===== config.mk =====
export PLATFORM = ihp-sg13g2
export DESIGN_NAME = instr_fetch
export DESIGN_NICKNAME = d
export VERILOG_FILES = /design/src/rtl/instr_fetch.sv
export SDC_FILE = /design/constraint.sdc
export NUM_CORES = 1
export LEC_CHECK = 0
export BUFFER_PORTS_ARGS = -buffer_cell sg13g2_buf_2
export CAP_MARGIN = 30
export CORE_UTILIZATION = 40
export CTS_BUF_LIST = sg13g2_buf_4
export DETAILED_ROUTE_END_ITERATION = 10
export GPL_TIMING_DRIVEN = 1
export PLACE_DENSITY = 0.56
export SYNTH_ARGS = -nofsm -noshare
export SYNTH_HDL_FRONTEND = slang
export SYNTH_SLANG_ARGS = --single-unit

===== constraint.sdc =====
create_clock -name clk -period 4.54 [get_ports clk]
set_input_delay 0.227 -clock clk [delete_from_list [all_inputs] [get_ports clk]]
set_output_delay 0.227 -clock clk [all_outputs]
set_load 0.02 [all_outputs]

===== src/rtl/instr_fetch.sv =====
// Fetch/issue stage: program memory, PC stepping, operand decode,
// valid/ready issue, branch redirect and halt on HLT.
module instr_fetch #(
  parameter  int BUSW   = 12,
  parameter  int IWORDS = 16,
  localparam int PCW    = $clog2(IWORDS)
) (
  input  logic            clk,
  input  logic            rst_n,
  input  logic            start,
  input  logic            prog_we,
  input  logic [PCW-1:0]  prog_addr,
  input  logic [31:0]     prog_data,
  input  logic            br_taken,
  input  logic [BUSW-1:0] br_target,
  input  logic            issue_ready,
  output logic            issue_valid,
  output logic [3:0]      Opcode,
  output logic [BUSW-1:0] SrcOp,
  output logic [BUSW-1:0] DstOp,
  output logic            srcIsImm,
  output logic            dstIsReg,
  output logic [PCW-1:0]  pc,
  output logic            halted
);

  localparam logic [3:0] OP_BRA = 4'b0011;
  localparam logic [3:0] OP_HLT = 4'b1000;

  typedef enum logic [1:0] {
    IDLE,
    FETCH,
    ISSUE,
    HALTED
  } state_t;

  state_t state, state_n;

  logic [31:0]     mem [IWORDS];
  logic [31:0]     rd_word;
  logic            stopped;
  logic [PCW-1:0]  br_pc;
  logic [3:0]      dec_op;
  logic [BUSW-1:0] dec_src;
  logic [BUSW-1:0] dec_dst;
  logic            dec_imm;
  logic            dec_reg;
  logic            unused_br_hi;

  assign stopped      = (state == IDLE) || (state == HALTED);
  assign br_pc        = br_target[PCW-1:0];
  assign unused_br_hi = ^br_target[BUSW-1:PCW];
  assign rd_word      = mem[pc];

  // Program memory: loads only while the stage is stopped
  always_ff @(posedge clk) begin
    if (prog_we && stopped)
      mem[prog_addr] <= prog_data;
  end

  // Decode the word addressed by pc into the operand set
  always_comb begin
    dec_op  = rd_word[31:28];
    dec_dst = BUSW'(rd_word[11:0]);
    dec_src = BUSW'(rd_word[23:12]);
    dec_imm = rd_word[27];
    dec_reg = ~rd_word[26];
    unique case (1'b1)
      (dec_op == OP_BRA): begin
        dec_src = BUSW'(rd_word[26:24]);
        dec_imm = 1'b0;
        dec_reg = 1'b1;
      end
      default: ;
    endcase
  end

  // State register
  always_ff @(posedge clk or negedge rst_n) begin
    if (!rst_n) state <= IDLE;
    else        state <= state_n;
  end

  // Next-state: redirect beats accept, accept of HLT halts
  always_comb begin
    state_n = state;
    unique case (state)
      IDLE, HALTED: begin
        if (start) state_n = FETCH;
      end
      FETCH: begin
        state_n = br_taken ? FETCH : ISSUE;
      end
      ISSUE: begin
        if (br_taken)
          state_n = FETCH;
        else if (issue_ready)
          state_n = (Opcode == OP_HLT) ? HALTED : FETCH;
      end
      default: state_n = IDLE;
    endcase
  end

  // PC, issue registers and halt flag
  always_ff @(posedge clk or negedge rst_n) begin
    if (!rst_n) begin
      pc          <= '0;
      issue_valid <= 1'b0;
      Opcode      <= 4'b0000;
      SrcOp       <= '0;
      DstOp       <= '0;
      srcIsImm    <= 1'b0;
      dstIsReg    <= 1'b0;
      halted      <= 1'b0;
    end else begin
      unique case (state)
        IDLE, HALTED: begin
          if (start) begin
            pc     <= '0;
            halted <= 1'b0;
          end
        end
        FETCH: begin
          if (br_taken) begin
            pc <= br_pc;
          end else begin
            issue_valid <= 1'b1;
            Opcode      <= dec_op;
            SrcOp       <= dec_src;
            DstOp       <= dec_dst;
            srcIsImm    <= dec_imm;
            dstIsReg    <= dec_reg;
          end
        end
        ISSUE: begin
          if (br_taken) begin
            pc          <= br_pc;
            issue_valid <= 1'b0;
          end else if (issue_ready) begin
            issue_valid <= 1'b0;
            if (Opcode == OP_HLT) halted <= 1'b1;
            else                  pc     <= pc + PCW'(1);
          end
        end
        default: ;
      endcase
    end
  end

endmodule


==> reports/metrics.cfg <==
[sta]
setup_violations=0
fanout_violations=1
fmax_ghz=0.375
totalNegativeSetupSlack_ns=0
drv_slew=0
period_share_pct=58.7
rsz0062_at_grt=false
relSlewSlack_pct=64.7
fin_skew_ns=0.0191
period_needed_ns=2.67
hold_viol_final=0
worst_slack_ns=1.87
worst_pin_slew_ns=0.885

[grt]
use_metal3_pct=13.6
metal2_usage_pct=18.7
grt_pass1_wl_um=127000
antenna_found_initial=1
grt.metal4_usage_pct=0
first_global_vias=15800
overflow=0
grt.busiest_layer=Metal2
grt_max_degree=17
gr-usage-all-layers_pct=7.96

[cts]
clk_latency_ns=0.55
cts_resized=0
cts_buffers=119
cts_tree=built
cts_root_buffer=buf_4
cts_sinks=550
cts_buffer_depth=3
clk_pin_slew_ns=0.05
htreeDepth=4

[floorplan]
core-area_um2=114000
die_x_um=376
die-area_um2=141000
start_util_pct=40.6
tap_cells=0
rows=89
io_pins=90
dieHeight_um=376

[setup_path]
worstSetupPathType=flip-flop to flip-flop
cp-end-kind=flip-flop
critPathArrivalTime_ns=3.08
rr_endpoint=srcIsImm$_DFFE_PN0P_
ff2ff_setup_slack_ns=1.87
cp_max_fo=8
r2r_cells=9
start_kind=flip-flop
reg2reg_from=pc[1]$_DFFE_PN0P_
required_ns=4.96

[synth]
yosys.area_share.simple_pct=1.63
yosysTopAreaCell=dfrbpq_1
synth_area_um2=46400
synthCells=1572
ys_top_cells_by_area=dfrbpq_1 58%, mux2_1 21%, mux4_1 13%
synth_mux_area_share_pct=33.6
seq_area_frac_synth_pct=58.1
synth_comb_area_leader=multiplexers
synth_warnings=1
synth_cell_type_count=31
yosysMostFrequentCell=dfrbpq_1
avgSynthCellArea_um2=29.5
synth_commonest_cells=550 x dfrbpq_1, 538 x mux2_1, 153 x mux4_1
ys.flop_type=dfrbpq_1
synth-compound-area-share_pct=0.872
synth_xor_area_share_pct=0
synth.top_cell.area_share_pct=58.1
ys_ff_latch=550

[pwr]
ir_worst_vdd_uv=3570
p_per_area_nw_per_um2=309
p_leak_nw=4150

[status]
violations=max-fanout violations
outcome=finished, violations left

[final_layout]
regArea_um2=26900
multi_input_area_um2=16800
fin_nets=2395
syn2layout_area_growth_pct=13.5
nFillCells=6368
n_antenna_cell=0
final_cell_area_um2=52600
layout-drive-gt1-share_pct=9.49
fin_util_pct=46.0

[detailed_routing]
routed_wl_um=86100
wl_metal4_um=1150
drt-metal2-wl_um=44400
route.detailed.drc=0
wl_metal3_um=40600
first_iter_violations=578
antenna_left=0
routed_via_density=5.85
vias=14100
routedWlPerCell_um=35.7
drtPass1Iterations=4

[hold_path]
min-delay-start=prog_addr[2]
min_to=mem[8][2]$_DFFE_PP_
min_path_type=input pin to flip-flop
min_path_cells=5

[place]
dp_hpwl_um=61400
placed_cell_area_um2=49700
portBuffers=81
place_congestion=0.469
place_ws_ns=1.82

[job]
maxCapViolCount=0

-- layer usage --
metal	part of all wire, %	vias to the layer above
Metal1	-	7474
Metal2	52	6533
Metal3	47	103
Metal4	1.3	2
Metal5	0.020	-
-- area by class of cell --
class / instances / area share (%)
clock buffer: 129 / 3.56
inverter: 21 / 0.221
tie: 512 / 7.06
multi-input combinational: 815 / 31.8
clock inverter: 63 / 0.689
timing repair buffer: 322 / 5.45
sequential: 550 / 51.2
-- kinds of logic after synthesis --
family	Yosys count
multiplexers	691
flip-flops	550
buffers and inverters	206
AND/OR/NAND/NOR	82
AO/OA/AOI/OAI	42
other	1
-- how the worst max path moves through the flow --
stage	startpoint	to	slack, ns	cells after the start
after floorplan	pc[2]$_DFFE_PN0P_	SrcOp[0]$_DFFE_PN0P_	2.99	9
after global placement	pc[1]$_DFFE_PN0P_	srcIsImm$_DFFE_PN0P_	1.79	9
after detailed placement	pc[1]$_DFFE_PN0P_	srcIsImm$_DFFE_PN0P_	1.82	9
after CTS	pc[1]$_DFFE_PN0P_	srcIsImm$_DFFE_PN0P_	1.79	9
after global routing	pc[2]$_DFFE_PN0P_	SrcOp[3]$_DFFE_PN0P_	1.61	10
final	pc[1]$_DFFE_PN0P_	srcIsImm$_DFFE_PN0P_	1.87	9
-- timing repair --
| action | in CTS | in global routing |
|---|---|---|
| setup buffers | 0 | 0 |
| hold buffers | 42 | 0 |
| hold endpoints to repair | 181 | 0 |
-- registers in the layout, summed over array words and instances, names as in the netlist --
| signal | cells |
|---|---|
| issue_valid | 1 |
| Opcode | 4 |
| halted | 1 |
| dstIsReg | 1 |
| srcIsImm | 1 |
| pc | 4 |
| SrcOp | 12 |
| mem | 512 |
| DstOp | 12 |
| state | 2 |
-- report_power, final --
part / switching [mW] / internal [mW]
clock: 1.23 / 1.08
sequential: 0.683 / 9.28
combinational: 1.44 / 2.52
-- critical path, cell delays in order, from the launching register on --
cell      delay [ns]
dfrbpq_1        0.29
buf_1           0.28
buf_1           0.30
buf_1           0.20
buf_1           0.35
buf_1           0.43
mux4_1          0.34
mux4_1          0.22
nand3_1         0.06
o21ai_1         0.06
-- layout by cell type, fill, tap and decap left out, drive strengths merged, types with 7 or more instances in the layout --
cell         count
a22oi            7
o21ai           24
nand2b          10
a21oi            9
nand2           10
dfrbpq         550
nor2            19
mux4           153
buf            409
tiehi          512
inv             84
nand3           16
mux2           538
dlygate4sd3     42
-- stage by stage --
| stage | cells | total power, mW | hold WS (ns) |
|---|---|---|---|
| 2_1_floorplan | 2083 | 13.1 | 0.297 |
| 6_report | 2412 | 16.2 | 0.178 |
| 4_1_cts | 2412 | 16.4 | 0.147 |
| 5_1_grt | 2412 | 16.9 | 0.105 |
| 3_3_place_gp | 2178 | 13.9 | 0.294 |
| 3_5_place_dp | 2178 | 14.0 | 0.291 |
No activity file was read; power rests on OpenSTA's default activity.
